**config.mk**
```make
export PLATFORM = asap7
export DESIGN_NAME = key_scan_mod
export DESIGN_NICKNAME = d
export VERILOG_FILES = /design/src/rtl/key_scan_mod.sv
export SDC_FILE = /design/constraint.sdc
export NUM_CORES = 1
export LEC_CHECK = 0
export ABC_CLOCK_PERIOD_IN_PS = 570
export BUFFER_PORTS_ARGS = -buffer_cell BUFx4_ASAP7_75t_R
export CAP_MARGIN = 15
export CELL_PAD_IN_SITES_DETAIL_PLACEMENT = 0
export CELL_PAD_IN_SITES_GLOBAL_PLACEMENT = 1
export CORE_MARGIN = 2
export CORE_UTILIZATION = 25
export CORNER = BC
export DETAILED_ROUTE_END_ITERATION = 10
export PLACE_DENSITY = 0.6
export SKIP_CTS_REPAIR_TIMING = 1
export SKIP_LAST_GASP = 1
export SLEW_MARGIN = 0
export SYNTH_ARGS = -nofsm -noshare
export SYNTH_HDL_FRONTEND = slang
export SYNTH_SLANG_ARGS = --single-unit
```
**constraint.sdc**
```tcl
# times in ps, capacitances in fF
create_clock -name CLK -period 570 [get_ports CLK]
set_input_delay 57 -clock CLK [delete_from_list [all_inputs] [get_ports CLK]]
set_output_delay 57 -clock CLK [all_outputs]
set_load 0.5 [all_outputs]
```
**src/rtl/key_scan_mod.sv**
```systemverilog
// 4x4 matrix-keypad scanner: walks the columns active-low, synchronizes the rows,
// debounces whole-matrix frames and reports new presses as a pulse plus key code.
module key_scan_mod #(
  parameter int SCAN_DIV  = 50000,
  parameter int DEB_SCANS = 10
) (
  input  logic        CLK,
  input  logic        RST,
  input  logic [3:0]  Row_In,
  output logic [3:0]  Column_Scan_Sig,
  output logic [3:0]  Key_Code,
  output logic        Key_Valid,
  output logic        Key_Down,
  output logic [15:0] Key_Map
);

  localparam int DW = (SCAN_DIV > 1) ? $clog2(SCAN_DIV) : 1;
  localparam int MW = (DEB_SCANS > 1) ? $clog2(DEB_SCANS) : 1;
  localparam logic [DW-1:0] DWELL_LAST = DW'(SCAN_DIV - 1);
  localparam logic [MW-1:0] MATCH_LAST = MW'(DEB_SCANS - 1);

  logic [3:0]    row_meta_reg;
  logic [3:0]    row_sync_reg;
  logic [3:0]    row_act;
  logic [DW-1:0] dwell_cnt_reg;
  logic [1:0]    col_idx_reg;
  logic [1:0]    col_idx_next;
  logic [3:0]    col_drive_reg;
  logic          dwell_end;
  logic [3:0]    frame_col_reg [4];
  logic [15:0]   frame_cur;
  logic          frame_done_reg;
  logic [15:0]   last_frame_reg;
  logic [MW-1:0] match_cnt_reg;
  logic [MW-1:0] match_cnt_next;
  logic          frame_same;
  logic          frame_accept;
  logic [15:0]   new_bits;
  logic [3:0]    new_code;
  logic [15:0]   key_map_reg;
  logic          key_down_reg;
  logic [3:0]    key_code_reg;
  logic          key_valid_reg;

  // Rows idle high, so the synchronizer resets to "nothing pressed".
  always_ff @(posedge CLK or posedge RST) begin
    if (RST) begin
      row_meta_reg <= 4'hF;
      row_sync_reg <= 4'hF;
    end else begin
      row_meta_reg <= Row_In;
      row_sync_reg <= row_meta_reg;
    end
  end

  assign row_act      = ~row_sync_reg;
  assign dwell_end    = (dwell_cnt_reg == DWELL_LAST);
  assign col_idx_next = col_idx_reg + 2'd1;

  always_ff @(posedge CLK or posedge RST) begin
    if (RST) begin
      dwell_cnt_reg <= '0;
      col_idx_reg   <= 2'd0;
      col_drive_reg <= 4'b1110;
    end else if (dwell_end) begin
      dwell_cnt_reg <= '0;
      col_idx_reg   <= col_idx_next;
      col_drive_reg <= ~(4'b0001 << col_idx_next);
    end else begin
      dwell_cnt_reg <= dwell_cnt_reg + 1'b1;
    end
  end

  // Each column's rows are captured at the very end of its dwell, long after settling.
  generate
    for (genvar gi = 0; gi < 4; gi++) begin : g_frame_col
      always_ff @(posedge CLK or posedge RST) begin
        if (RST) begin
          frame_col_reg[gi] <= 4'h0;
        end else if (dwell_end && (col_idx_reg == 2'(gi))) begin
          frame_col_reg[gi] <= row_act;
        end
      end
    end
  endgenerate

  assign frame_cur = {frame_col_reg[3], frame_col_reg[2], frame_col_reg[1], frame_col_reg[0]};

  always_ff @(posedge CLK or posedge RST) begin
    if (RST) begin
      frame_done_reg <= 1'b0;
    end else begin
      frame_done_reg <= dwell_end && (col_idx_reg == 2'd3);
    end
  end

  always_comb begin
    frame_same     = (frame_cur == last_frame_reg);
    match_cnt_next = '0;
    if (frame_same) begin
      match_cnt_next = (match_cnt_reg == MATCH_LAST) ? MATCH_LAST : match_cnt_reg + 1'b1;
    end
    frame_accept = frame_done_reg && frame_same && (match_cnt_next == MATCH_LAST);
    new_bits     = frame_cur & ~key_map_reg;
  end

  // Lowest-index new key wins when several appear in one accepted frame.
  always_comb begin
    new_code = 4'd0;
    for (int i = 15; i >= 0; i--) begin
      if (new_bits[i]) begin
        new_code = 4'(i);
      end
    end
  end

  always_ff @(posedge CLK or posedge RST) begin
    if (RST) begin
      last_frame_reg <= 16'h0000;
      match_cnt_reg  <= '0;
      key_map_reg    <= 16'h0000;
      key_down_reg   <= 1'b0;
      key_code_reg   <= 4'd0;
      key_valid_reg  <= 1'b0;
    end else begin
      key_valid_reg <= 1'b0;
      if (frame_done_reg) begin
        match_cnt_reg <= match_cnt_next;
        if (!frame_same) begin
          last_frame_reg <= frame_cur;
        end
        if (frame_accept && (frame_cur != key_map_reg)) begin
          key_map_reg  <= frame_cur;
          key_down_reg <= |frame_cur;
          if (|new_bits) begin
            key_code_reg  <= new_code;
            key_valid_reg <= 1'b1;
          end
        end
      end
    end
  end

  assign Column_Scan_Sig = col_drive_reg;
  assign Key_Code        = key_code_reg;
  assign Key_Valid       = key_valid_reg;
  assign Key_Down        = key_down_reg;
  assign Key_Map         = key_map_reg;

endmodule

```
**asap7_excerpts/config.mk**
```make
# Some lines of asap7/config.mk
# The design's config.mk overrides what is set with ?=.
export DONT_USE_CELLS          = *x1p*_ASAP7* *xp*_ASAP7*
export DONT_USE_CELLS          += SDF* ICG*
export IO_PLACER_H             ?= M4
export IO_PLACER_V             ?= M5
export PLACE_DENSITY ?= 0.60
export MIN_ROUTING_LAYER       ?= M2
export MIN_CLK_ROUTING_LAYER   ?= M4
export MAX_ROUTING_LAYER       ?= M7
```
**asap7_excerpts/tech.lef**
```lef
# Some lines of asap7/lef/asap7_tech_1x_201209.lef
LAYER M1
  TYPE ROUTING ;
  DIRECTION VERTICAL ;
  PITCH 0.036 ;
  WIDTH 0.018 ;
END M1
LAYER M2
  TYPE ROUTING ;
  DIRECTION HORIZONTAL ;
  WIDTH 0.018 ;
  PITCH 0.045 0.036 ;
END M2
LAYER M3
  TYPE ROUTING ;
  DIRECTION VERTICAL ;
  PITCH 0.036 ;
  WIDTH 0.018 ;
END M3
LAYER M4
  TYPE ROUTING ;
  DIRECTION HORIZONTAL ;
  PITCH 0.048 ;
  WIDTH 0.024 ;
END M4
LAYER M5
  TYPE ROUTING ;
  DIRECTION VERTICAL ;
  PITCH 0.048 ;
  WIDTH 0.024 ;
END M5
LAYER M6
  TYPE ROUTING ;
  DIRECTION HORIZONTAL ;
  PITCH 0.064 ;
  WIDTH 0.032 ;
END M6
LAYER M7
  TYPE ROUTING ;
  DIRECTION VERTICAL ;
  PITCH 0.064 ;
  WIDTH 0.032 ;
  TYPE ROUTING ;
  DIRECTION VERTICAL ;
END M7
# Some lines of asap7/lef/asap7sc7p5t_28_R_1x_220121a.lef
SITE asap7sc7p5t
  CLASS CORE ;
  SIZE 0.054 BY 0.270 ;
END asap7sc7p5t
```
**asap7_excerpts/setRC.tcl**
```tcl
# Some lines of asap7/setRC.tcl
# Resistance in kohm and capacitance in fF, per um of wire. Final timing uses extracted values instead.
set_layer_rc -layer M2 -resistance 4.62311E-02 -capacitance 1.84542E-01
set_layer_rc -layer M3 -resistance 3.63251E-02 -capacitance 1.53955E-01
set_layer_rc -layer M4 -resistance 2.03083E-02 -capacitance 1.89434E-01
set_layer_rc -layer M5 -resistance 1.93005E-02 -capacitance 1.71593E-01
set_layer_rc -layer M6 -resistance 1.18619E-02 -capacitance 1.76146E-01
set_layer_rc -layer M7 -resistance 1.25311E-02 -capacitance 1.47030E-01
set_wire_rc -signal -resistance 3.23151E-02 -capacitance 1.73323E-01
set_wire_rc -clock -resistance 5.13971E-02 -capacitance 1.44549E-01
```
**asap7_excerpts/cells.lib**
```liberty
/* Parts of the Liberty data used for synthesis and timing (excerpt, values as in the source).
   Cells: for some kinds of gate, the type with the most instances after synthesis of run 1. It also
   covers part of the worst setup path after synthesis of run 1. Delay tables are given for some
   arcs of that path. Units and nominal conditions, the same in each file, are given once. Other
   cells, attributes and tables are omitted. */
/* asap7/lib/NLDM/asap7sc7p5t_INVBUF_RVT_FF_nldm_220122.lib.gz */
library (asap7sc7p5t_INVBUF_RVT_FF_nldm_211120) {
  delay_model : table_lookup;
  capacitive_load_unit (1,ff);
  leakage_power_unit : "1pW";
  time_unit : "1ps";
  voltage_unit : "1V";
  input_threshold_pct_fall : 50;
  input_threshold_pct_rise : 50;
  nom_temperature : 0;
  nom_voltage : 0.77;
  output_threshold_pct_fall : 50;
  output_threshold_pct_rise : 50;
  slew_lower_threshold_pct_fall : 10;
  slew_lower_threshold_pct_rise : 10;
  slew_upper_threshold_pct_fall : 90;
  slew_upper_threshold_pct_rise : 90;
  operating_conditions (PVT_0P77V_0C) {
    process : 1;
    temperature : 0;
    voltage : 0.77;
  }
  lu_table_template (delay_template_7x7_x1) {
    variable_1 : input_net_transition;
    variable_2 : total_output_net_capacitance;
  }
  cell (BUFx6f_ASAP7_75t_R) {
    area : 0.1458;
    pin (Y) {
      direction : output;
      function : "A";
      timing () {
        related_pin : "A";
        timing_sense : positive_unate;
        timing_type : combinational;
        cell_fall (delay_template_7x7_x1) {
          index_1 ("5, 10, 20, 40, 80, 160, 320");
          index_2 ("2.88, 5.76, 11.52, 23.04, 46.08, 92.16, 184.32");
          values ( \
            "11.6621, 13.293, 16.0337, 20.8956, 30.1405, 48.369, 84.7359", \
            "13.3651, 14.9841, 17.745, 22.5971, 31.841, 50.0699, 86.4332", \
            "16.4406, 18.0847, 20.795, 25.6444, 34.9128, 53.1437, 89.5148", \
            "20.8547, 22.59, 25.426, 30.38, 39.6808, 57.9089, 94.2168", \
            "27.0463, 28.9333, 31.9833, 37.1106, 46.4456, 64.7215, 101.006", \
            "35.7222, 37.8226, 41.1084, 46.4533, 55.8543, 74.0139, 110.301", \
            "48.2373, 50.5824, 54.2681, 60.1279, 69.7688, 87.9994, 124.265" \
          );
        }
      }
    }
    pin (A) {
      direction : input;
      capacitance : 1.33316;
    }
  }
  cell (INVx1_ASAP7_75t_R) {
    area : 0.04374;
    leakage_power () {
      value : 32.6162;
    }
    pin (Y) {
      direction : output;
      function : "!A";
    }
    pin (A) {
      direction : input;
      capacitance : 0.683716;
    }
  }
}
/* asap7/lib/NLDM/asap7sc7p5t_OA_RVT_FF_nldm_211120.lib.gz */
library (asap7sc7p5t_OA_RVT_FF_nldm_211120) {
  cell (OA21x2_ASAP7_75t_R) {
    area : 0.10206;
    leakage_power () {
      value : 118.393;
    }
    pin (Y) {
      direction : output;
      function : "(A1 * B) + (A2 * B)";
    }
    pin (A1) {
      direction : input;
      capacitance : 0.618357;
    }
    pin (A2) {
      direction : input;
      capacitance : 0.64849;
    }
    pin (B) {
      direction : input;
      capacitance : 0.636321;
    }
  }
}
/* asap7/lib/NLDM/asap7sc7p5t_SIMPLE_RVT_FF_nldm_211120.lib.gz */
library (asap7sc7p5t_SIMPLE_RVT_FF_nldm_250407) {
  lu_table_template (delay_template_7x7) {
    variable_1 : input_net_transition;
    variable_2 : total_output_net_capacitance;
  }
  cell (NAND2x1_ASAP7_75t_R) {
    area : 0.08748;
    cell_leakage_power : 73.0228;
    leakage_power () {
      value : 73.0228;
    }
    pin (Y) {
      direction : output;
      function : "(!A) + (!B)";
    }
    pin (A) {
      direction : input;
      capacitance : 1.07898;
    }
    pin (B) {
      direction : input;
      capacitance : 1.08055;
    }
  }
  cell (OR3x1_ASAP7_75t_R) {
    area : 0.08748;
    pin (Y) {
      direction : output;
      function : "(A) + (B) + (C)";
      timing () {
        related_pin : "B";
        timing_sense : positive_unate;
        timing_type : combinational;
        cell_fall (delay_template_7x7) {
          index_1 ("5, 10, 20, 40, 80, 160, 320");
          index_2 ("0.72, 1.44, 2.88, 5.76, 11.52, 23.04, 46.08");
          values ( \
            "19.2169, 21.7814, 26.0397, 33.4254, 47.1044, 73.8192, 127.044", \
            "20.2748, 22.8326, 27.0857, 34.4821, 48.1633, 74.8882, 128.115", \
            "22.4748, 25.0305, 29.2927, 36.6892, 50.3726, 77.0935, 130.352", \
            "25.9875, 28.6273, 33.0291, 40.5594, 54.3197, 81.0686, 134.302", \
            "31.447, 34.216, 38.7115, 46.3394, 60.2711, 87.1582, 140.417", \
            "40.3625, 43.3191, 47.9924, 55.8124, 69.782, 96.7108, 150.181", \
            "54.7927, 58.0733, 63.2417, 71.4313, 85.6963, 112.686, 165.906" \
          );
        }
      }
    }
    pin (A) {
      direction : input;
      capacitance : 0.653695;
    }
    pin (B) {
      direction : input;
      capacitance : 0.613187;
    }
    pin (C) {
      direction : input;
      capacitance : 0.646268;
    }
  }
  cell (XOR2x2_ASAP7_75t_R) {
    area : 0.16038;
    cell_leakage_power : 157.72;
    leakage_power () {
      value : 157.72;
    }
    pin (Y) {
      direction : output;
      function : "(A * !B) + (!A * B)";
      timing () {
        related_pin : "B";
        timing_sense : non_unate;
        timing_type : combinational;
        cell_rise (delay_template_7x7) {
          index_1 ("5, 10, 20, 40, 80, 160, 320");
          index_2 ("1.44, 2.88, 5.76, 11.52, 23.04, 46.08, 92.16");
          values ( \
            "23.7563, 26.3745, 30.8549, 38.8895, 54.2573, 84.6917, 145.422", \
            "25.3921, 28.0178, 32.4869, 40.5247, 55.8974, 86.3347, 147.082", \
            "28.3523, 30.9757, 35.4471, 43.4804, 58.8523, 89.293, 150.045", \
            "32.7811, 35.3928, 39.8584, 47.8967, 63.2699, 93.7107, 154.458", \
            "39.2371, 41.8523, 46.3264, 54.3679, 69.7531, 100.177, 160.907", \
            "48.7828, 51.403, 55.8866, 63.9474, 79.327, 109.777, 170.522", \
            "63.5591, 66.2051, 70.6985, 78.7952, 94.2042, 124.651, 185.44" \
          );
        }
      }
    }
    pin (A) {
      direction : input;
      capacitance : 0.995826;
    }
    pin (B) {
      direction : input;
      capacitance : 1.08174;
    }
  }
}
/* asap7/lib/NLDM/asap7sc7p5t_SEQ_RVT_FF_nldm_220123.lib */
library (asap7sc7p5t_SEQ_RVT_FF_nldm_220123) {
  cell (DFFASRHQNx1_ASAP7_75t_R) {
    area : 0.37908;
    leakage_power () {
      value : 190.671;
    }
    pin (QN) {
      direction : output;
      function : "IQN";
    }
    pin (CLK) {
      direction : input;
      capacitance : 0.503152;
    }
    pin (D) {
      direction : input;
      capacitance : 0.623429;
    }
    pin (RESETN) {
      direction : input;
      capacitance : 0.802909;
    }
    pin (SETN) {
      direction : input;
      capacitance : 1.16446;
    }
    ff (IQN,IQNN) {
      clear : "!SETN";
      clocked_on : "CLK";
      next_state : "!D";
      preset : "!RESETN";
    }
  }
}
```
# ---- After elaboration in Yosys (flattened, before gate mapping)
# Cells that the tools add are included.
dict set report totals {
  ff_bits 89
  latchBits 0
  ramBits 0
  romBits 0
  input_bits 6
  out_inout_bits 26
  mem_count 0
}
dict set report classes {
  addsub 3
  mul 0
  div_mod_pow 0
  order_cmp 0
  n_eq_ne 8
  shift 1
  n_mux 22
  n_bitwise 5
  reduce_logical 13
}
# cell count
set ops {}
lappend ops {{4-bit two-way mux} 18}
lappend ops {{16-bit OR reduction} 2}
lappend ops {{16-bit by 1-bit adder with 16-bit output, second input constant} 1}
lappend ops {{16-bit bitwise AND} 1}
lappend ops {{16-bit == test} 1}
lappend ops {{16-bit == test, second input constant} 1}
lappend ops {{16-bit two-way mux} 1}
lappend ops {{16-bit != test} 1}
lappend ops {{16-bit inverter} 1}
lappend ops {{4-bit == test, second input constant} 2}
lappend ops {{4-bit inverter} 2}
lappend ops {{1-bit logical AND} 7}
lappend ops {{4-bit by 1-bit adder with 4-bit output, second input constant} 1}
lappend ops {{2-bit == test, second input constant} 2}
lappend ops {{2-bit AND reduction} 2}
lappend ops {{1-bit by 2-bit << shifter with 4-bit output, first input constant} 1}
lappend ops {{1-bit two-way mux} 3}
lappend ops {{3-bit AND reduction} 1}
lappend ops {{2-bit by 1-bit adder with 2-bit output, second input constant} 1}
lappend ops {{2-bit by 1-bit == test with 1-bit output, second input constant} 1}
lappend ops {{2-bit logical NOT} 1}
lappend ops {{1-bit inverter} 1}

# ---- Longest topological paths before layout
# Gate-level depths: netlist of run 1.
dict set report logic_depth {
  ltp_word 18
  ltp_mapped 10
  mapped_depth_nobuf 7
}

# ---- Least setup slack after synthesis of run 1
# Ideal clock, no wire load.
dict set report synth_path {
  kind {register -> register}
  start {register dwell_cnt_reg[0]}
  end {register dwell_cnt_reg[15]}
  setup_time_ps 14.6
  arrival_ps 239.2
  required_ps 555.4
  setup_slack_ps 316.3
  path_stages_with_launch 9
  path_buffers 1
  synth_period_minus_slack_ps 253.7
  path_cell_list {DFFASRHQNx1 -> OR4x1 -> BUFx6f -> OR3x1 -> OR2x2 -> OR5x1 -> OR2x2 -> XOR2x2 -> AND2x4}
}
dict set report synth_between {
  elab_chain_cells 2
}
# item line
set synth_lines {}
lappend synth_lines {{start, declared} 25} ;# logic [DW-1:0] dwell_cnt_reg;
lappend synth_lines {{start signal, assigned} 70} ;# dwell_cnt_reg <= dwell_cnt_reg + 1'b1;
lappend synth_lines {{16-bit by 1-bit adder with 16-bit output / 16-bit == test (equally long branches)} {70, 57}}
lappend synth_lines {{16-bit two-way mux (*)} 65} ;# end else if (dwell_end) begin
# Mark *: on every way between the ends. The rest lies on a longest branch, timed or not.
# A chain may end at the register's enable or synchronous reset.

# ---- Worst setup path in the final report of run 1
dict set report layout_path {
  start {register frame_col_reg[4] (netlist name)}
  end {register key_down_reg, in the netlist Key_Down}
}
dict set report layout_between {
  elab_chain_cells 6
}
# item line
set layout_lines {}
lappend layout_lines {{start, declared} 30} ;# logic [3:0] frame_col_reg [4];
lappend layout_lines {{start signal, assigned by index} 81} ;# frame_col_reg[gi] <= row_act;
lappend layout_lines {{16-bit == test} 98} ;# frame_same = (frame_cur == last_frame_reg);
lappend layout_lines {{4-bit two-way mux} 100} ;# if (frame_same) begin
lappend layout_lines {{4-bit == test} 103} ;# frame_accept = frame_done_reg && frame_same && (match_cnt_next == MATCH_LAST);
lappend layout_lines {{1-bit logical AND} 103}
lappend layout_lines {{1-bit logical AND} 132} ;# if (frame_accept && (frame_cur != key_map_reg)) begin
lappend layout_lines {{2-bit AND reduction (no source line)} --}
lappend layout_lines {{end signal, assigned} 134} ;# key_down_reg <= |frame_cur;
lappend layout_lines {{end, declared} 41} ;# logic key_down_reg;
# Several ways; a longest one is shown, not always the timed one.

# ---- Use of the excerpt's cells after synthesis of run 1
# cell_type count total_area_um2
set synth_cell_usage {}
lappend synth_cell_usage {DFFASRHQNx1 89 33.738}
lappend synth_cell_usage {INVx1 66 2.887}
lappend synth_cell_usage {OA21x2 49 5.001}
lappend synth_cell_usage {NAND2x1 49 4.287}
lappend synth_cell_usage {XOR2x2 18 2.887}
lappend synth_cell_usage {OR3x1 11 0.962}
lappend synth_cell_usage {BUFx6f 7 1.021}
lappend synth_cell_usage {{types not in the excerpt (31)} 134 15.105}
lappend synth_cell_usage {total 423 65.887}

# ---- Worst setup path after synthesis of run 1, arc by arc
# Ideal clock, no wire load.
dict set report synth_launch {
  kind {register -> register}
  launch_clk_at_ps 0.0
}
# cell_type pins edge_in_out in_slew_ps load_cap_fF arc_delay_ps
set synth_path_arcs {}
lappend synth_path_arcs {DFFASRHQNx1 {CLK -> QN} {rise -> fall} 0.0 4.15 49.5}
lappend synth_path_arcs {OR4x1 {A -> Y} {fall -> fall} 32.8 1.33 31.1}
lappend synth_path_arcs {BUFx6f {A -> Y} {fall -> fall} 13.5 5.66 16.0}
lappend synth_path_arcs {OR3x1 {B -> Y} {fall -> fall} 8.4 2.25 24.9}
lappend synth_path_arcs {OR2x2 {B -> Y} {fall -> fall} 16.3 3.81 23.4}
lappend synth_path_arcs {OR5x1 {E -> Y} {fall -> fall} 14.1 1.65 36.9}
lappend synth_path_arcs {OR2x2 {B -> Y} {fall -> fall} 16.6 1.68 20.1}
lappend synth_path_arcs {XOR2x2 {B -> Y} {fall -> rise} 8.8 1.09 24.4}
lappend synth_path_arcs {AND2x4 {B -> Y} {rise -> rise} 8.1 0.62 13.0}
dict set report synth_capture {
  arrival_ps 239.2
  required_ps 555.4
  setup_slack_ps 316.3
}

==> results by stage, run 1 <==
Drt:
- The wire length on M4 is ~85 um.
- In this run the remaining antenna-violating nets after routing total 0.
- The remaining routing DRC violations is 0.
- The total number of vias is around 4k.
- The wire length per cell is roughly 2.1 um.
- The total detailed-routing wirelength is 1.35 mm.
- The count of TritonRoute iterations in the first routing pass is 4.
- The total M3 wirelength after detailed routing is about 670 um.
- The wire length on M2 is 572 um.
- The average via count per standard cell is ~6.3.
- In this run, the number of DRC markers left after iteration 0 of detailed routing was ~110.

Synth:
- The dominant combinational cell family by area after synthesis is compound AO/OA/AOI/OAI gates.
- The XOR/XNOR share of the synthesized area is 0.0635.
- The instance count of the mapped netlist is 423.
- For this run, the number of Yosys warnings is 1.
- Yosys attributes the largest share of cell area to DFFASRHQNx1 (51%), OA21x2 (7.6%), NAND2x1 (6.5%).
- The average instance in the mapped netlist occupies between 0.15 and 0.2 um^2.
- The total of flip-flops plus latches after synthesis is 89.
- The synthesized netlist occupies a cell area of 65.9 um^2.
- The number of different library cells used by synthesis comes to 38.
- The share of synthesized cell area in full adder, half adder and majority cells is 0.
- The cell type with the largest total area after synthesis is DFFASRHQNx1.
- The post-synthesis compound-gate area fraction is 0.174.
- For this run, the register share of the synthesized area comes to 0.512.
- The post-synthesis share of cell area spent on and, or, nand and nor gates is 0.165.
- The share of the synthesized area in the top cell type is 0.512.

STA:
- Measured against its own limit, the worst slew margin works out to 0.257.
- Of the available clock period, the critical path in the final layout requires 0.527.
- The final-report hold violation count was 0.
- The fmax is about 3300 MHz.
- Adding up every negative setup slack in the final design gives 0 ps.
- For the finished layout, the period the worst path requires is 301 ps.
- Once routing completed, OpenROAD measured the worst setup slack at 269 ps.
- Setup repair after global routing left no endpoint under its margin.
- Across all hold checks on the routed design, the worst slack comes to slightly above 7 ps.
- The clock arrives with approximately 4.6 ps of skew.
- The final max-slew violation count came to 0.
- The count of endpoints failing setup in the final report is 0.
- For the pin with the worst max-slew slack, the measured transition is 238 ps.

Final layout:
- Measured on the finished design, the core utilization comes to 0.294.
- 0 antenna diodes ended up in the layout.
- From synthesis to final layout, the design area changed by 14.8%.
- In the layout the commonest cells are DFFASRHQNx1 (89), TIEHIx1 (89), INVx1 (65).
- The final net count is around 540.
- In the final layout, the share of cells above drive strength 1 is 0.277.

Clock network:
- The tree is rooted in a BUFx4.
- The register clock-pin slew on the reported worst setup and hold paths is roughly 24 ps.
- The H-tree was split into 3 levels.
- The clock net sink count is 89.
- The source-to-sink clock delay at the later pin of the worst-skew pair is between 50 and 60 ps.
- TritonCTS built the clock tree.
- The number of buffers on the longest clock path is 2.
- The total clock buffers created by CTS is 9.

Global route:
- Summed over all layers, the global routing overflow is 0.
- The first global-routing pass estimated 2.12 mm of wire.
- The total track usage is 0.0407.
- The maximum number of pins on one net before global-route repair is a little under 60.
- The number of global-route vias before repair is around 3.9k.

Critical path:
- Of all nets on the critical path, the largest fanout is 35.
- At the worst endpoint, the required time is roughly 600 ps.
- The worst setup path is of the flop to flop kind.
- STA classifies the critical path startpoint as a flop.
- The data arrival time of the worst path is around 350 ps.
- The worst reg-to-reg setup slack is ~270 ps.
- The endpoint type of the worst setup path is a flop.

Placement:
- The detailed-placement wirelength estimate is approximately 990 um.
- Input and output buffers added on the ports amount to 31.
- Before CTS, the worst setup slack after placement is ~270 ps.
- The placer's final routability congestion estimate is 0.552.

Worst hold path:
- The path class of the tightest hold or removal check is primary input to flop.

Die:
- The number of placed I/O pins is 32.
- The horizontal die dimension is 20.2 um.
- The die outline area is 409 um^2.
- The floorplan has a little under 60 rows.
- The die outline height is roughly 20 um.
- The starting density of the core is 0.256.
- The core region is 257 um^2.

Power:
- The worst-case IR drop observed on VDD is 0.00130 V.
- The leakage power figure is slightly below 40 nW.
- In this run the power density over the cells is 3800 mW/mm^2.

Run:
- Max-cap violations in this run came to 0.

Outcome:
- The flow ran to the end, and the final reports show no timing, DRC or antenna violations.
synthesized netlist by cell type, drive strengths merged:
cell type,instances
TIEHI,1
AO32,3
OA222,1
NOR2,10
OAI22,1
AO21,8
AND5,1
AND2,9
XOR2,19
INV,67
XNOR2,7
AO22,12
OA211,5
OR2,6
BUF,22
NAND3,1
AND4,6
OR3,11
OA21,49
NAND2,49
OR4,14
AOI22,4
AO211,1
AND3,5
OR5,5
AO221,4
AOI21,9
DFFASRHQN,89
OAI21,4
layer usage:
| layer | vias up | track usage | share of wire |
|---|---|---|---|
| M7 | - | 0 | 0 |
| M6 | 0 | 0 | 0 |
| M5 | 0 | 0.00854 | 0.020 |
| M4 | 31 | 0.0154 | 0.063 |
| M3 | 183 | 0.0802 | 0.49 |
| M2 | 2354 | 0.0944 | 0.42 |
| M1 | 1526 | - | - |
worst paths after layout:
| path | startpoint | endpoint | cells past startpoint |
|---|---|---|---|
| setup reg to reg | frame_col_reg[4] | Key_Down | 7 |
| hold / removal | Row_In[0] | row_meta_reg[0] | 1 |
| min in group asynchronous | RST | dwell_cnt_reg[15] | 2 |
| hold reg to reg | row_meta_reg[3] | row_sync_reg[3] | 1 |
| max in group asynchronous | RST | row_meta_reg[2] | 2 |
| setup / recovery | frame_col_reg[4] | Key_Down | 7 |
final cells by class:
| class | count | area, um^2 |
|---|---|---|
| Inverter | 67 | 2.96 |
| Clock inverter | 6 | 0.831 |
| Tie cell | 89 | 3.89 |
| Multi-Input combinational cell | 244 | 26.6 |
| Tap cell | 118 | 3.44 |
| Sequential cell | 89 | 33.7 |
| Fill cell | 1173 | 182 |
| Timing Repair Buffer | 32 | 3.25 |
| Clock buffer | 10 | 0.991 |
metrics by stage:
step           std cells  total power (W)  instance area [um^2]
2_1_floorplan        511         0.000149                  69.7
3_3_place_gp         639         0.000152                  73.8
3_5_place_dp         639         0.000152                  73.8
4_1_cts              655         0.000292                  75.7
5_1_grt              655         0.000299                  75.7
6_report             655         0.000288                  75.7
report_power, final:
group / switching (W) / internal [W] / total [W]
registers: 0.000000838 / 0.000134 / 0.000135
clock network: 0.0000913 / 0.0000489 / 0.000140
logic: 0.0000106 / 0.00000137 / 0.0000120
total: 0.000103 / 0.000185 / 0.000288
worst max-delay path: stages, from the launching register on:
cell and delay, ps:
DFFASRHQNx1 70, XOR2x1 28, OR4x1 27, OR5x1 32, NOR2x2 19, OA211x2 68
AND4x1 39, AOI21x1 8
logic make-up (layout without fill, tap and decap cells):
kind of cell / after synthesis / count (layout)
compound gates: 101 / 101
xor+xnor: 26 / 26
buf+inv: 89 / 115
flops: 89 / 89
other cells: 1 / 89
simple gates: 117 / 117
(Power assumes the default switching activity.)
==> inputs of run 2 (changes only) <==
- ABC_CLOCK_PERIOD_IN_PS: 570 -> 250
- PLACE_DENSITY: 0.6 -> 0.61
- clock period: 570 -> 250 ps (I/O delays scaled with it)
==> results by stage, run 2 (synthesized netlist as in run 1, its figures left out) <==
Final layout:
- The final net count is between 500 and 600.
- Relative to the synthesized area, the layout overhead comes to 22.9%.
- The number of fill cells in the layout is about 1.2k.
- In the layout the commonest cells are DFFASRHQNx1 (89), TIEHIx1 (89), INVx1 (65).
- The number of antenna diodes in the final layout is 0.
- Of the cells placed in the final design, the portion with a size suffix greater than 1 is 0.346.

Drt:
- The remaining routing DRC violations is 0.
- The routed design uses about 100 um of M4 wire.
- The total number of vias is roughly 4.4k.
- Dividing the detail-routed via count by the number of cells gives approximately 6.1.
- The total detailed-routing wirelength is 1.44 mm.
- The count of nets left with antenna violations after detail routing is 0.
- For this block, the initial DRC count from the detailed router was 113.
- Detailed routing placed a total of between 700 and 800 um of wire on M3.
- After detailed routing, the wire length on M2 is 586 um.
- The first TritonRoute pass finished after 4 iterations.
- After detailed routing, the average wire length per cell comes to 2.02 um.

Clock network:
- The number of buffers on the longest clock path is 2.
- The master cell of the clock root buffer is BUFx4.
- The H-tree was split into 3 levels.
- The register clock-pin slew on the reported worst setup and hold paths is 21 ps.
- The source-to-sink clock delay at the later pin of the worst-skew pair is ~50 ps.
- The total clock buffers created by CTS is 9.
- TritonCTS built the clock tree.
- The clock net in this run drives a total of 89 sinks.

Die:
- The die is approximately 20 um wide.
- The floorplan step set the die height to 20.2 um.
- The floorplan has slightly below 60 rows.
- The initial utilization of the core area, before any placement, comes to 0.256.
- The die outline area is 409 um^2.
- Pin placement for this block handled 32 I/O pins.
- The area inside the core boundary is ~260 um^2.

Critical path:
- The critical path is of the flop to flop type.
- The endpoint type of the worst setup path is a flop.
- The worst setup path is launched from a flop.
- The data arrival time of the worst path is between 200 and 300 ps.
- The largest fanout of any net on the critical path is 12.
- The critical register-to-register path endpoint is Key_Map[7].
- The start of the worst register-to-register path is frame_col_reg[1].
- At the worst endpoint, the required time is between 200 and 300 ps.
- The cell depth of the worst flop-to-flop path is 8.
- The critical path ends at Key_Map[7].
- The worst reg-to-reg setup slack is ~5 ps.
- The most critical setup path has its startpoint at frame_col_reg[1].

Global route:
- The number of global-route vias before repair is approximately 4.0k.
- Entering global routing, the biggest net connects 35 pins.
- Global routing finished with a remaining overflow of 0.
- The global-route wire length before repair is roughly 2.2 mm.
- The total track usage is 0.0430.

STA:
- The worst relative slew slack is 0.593.
- For the final database, setup skew stands at about 4 ps.
- Derived from the worst setup path, the maximum achievable clock frequency is about 4000 MHz.
- The tightest hold path in the finished design has a slack of ~2.5 ps.
- For the pin with the worst max-slew slack, the measured transition is roughly 130 ps.
- Setup violations remaining at the end of the flow were counted as 0.
- The final period utilization is 0.980.
- The final-report hold violation count is 0.
- The worst path needs 245 ps of the cycle, external delays included.
- Setup repair after global routing could not meet its margin everywhere.
- Setup slack on the critical path of the routed design comes to slightly above 5 ps.
- The final max-slew violation count is 0.

Outcome:
- The run finished with clean final reports.

Worst hold path:
- The cell depth of the worst min-delay path is 3.
- The worst hold path belongs to the class primary input to flop.

Placement:
- The placer's final routability congestion estimate is 0.555.
- The wire-length estimate of the detail-placed layout is ~1.1 mm.
- Prior to clock tree synthesis, the placed netlist has a worst setup slack of ~7.4 ps.
- Port buffering added 31 buffers.

Power:
- IR analysis of the VDD net gives a maximum drop of 0.00310 V.
- Power spread over the standard cell area amounts to ~9000 mW/mm^2.
- The leakage power figure is 46.3 nW.

Run:
- The max-cap violation count is 0.
==> run 2: how the worst min path moves through the flow <==
stage,end,start,slack (ps)
finish,row_meta_reg[0],Row_In[0],3
global route,row_meta_reg[0],Row_In[0],0.2
CTS,row_meta_reg[0],Row_In[0],-24
detailed placement,row_meta_reg[0],Row_In[0],31
global placement,row_meta_reg[0],Row_In[0],31
floorplan,row_meta_reg[0],Row_In[0],15
==> run 2: worst max-delay path: stages, from the launching register on <==
cell         delay, ps
DFFASRHQNx1         59
INVx1               13
AO22x1              24
AO221x1             28
OR3x1               25
OA211x2             33
BUFx6f              21
NAND2x1              9
OA21x2              17
==> run 2: power breakdown <==
part / switching [W] / internal [W] / total (W) / leakage [nW]
clock network: 0.000197 / 0.000178 / 0.000375 / 1.65
logic: 0.0000252 / 0.00000676 / 0.0000320 / 35.6
registers: 0.00000221 / 0.000307 / 0.000309 / 9.10
total: 0.000224 / 0.000491 / 0.000716 / 46.3
==> run 2: final cells by class <==
type	count	area, um^2	share of cell area
Tap cell	118	3.44	0.0425
Tie cell	89	3.89	0.0481
Sequential cell	89	33.7	0.417
Inverter	67	2.96	0.0365
Clock buffer	12	1.62	0.0200
Clock inverter	4	0.365	0.00450
Timing Repair Buffer	88	8.43	0.104
Multi-Input combinational cell	244	26.6	0.328
==> run 2: metal layers <==
metal  part of all wire  vias to the layer above  GRT usage
M1                    -                     1637          -
M2                 0.41                     2519     0.0982
M3                 0.50                      169     0.0864
M4                0.070                       31     0.0146
M5                0.022                        0    0.00989
M6                    0                        0          0
M7                    0                        -          0
==> run 2: stage by stage <==
step	cells	utilization	power, W	TNS [ps]	cell area [um^2]
after global routing	711	0.315	0.000742	-0.472	81.0
after global placement	678	0.301	0.000347	0	77.5
after detailed placement	678	0.301	0.000347	0	77.5
after CTS	694	0.309	0.000721	0	79.5
final	711	0.315	0.000716	0	81.0
after floorplan	511	-	0.000340	0	69.8
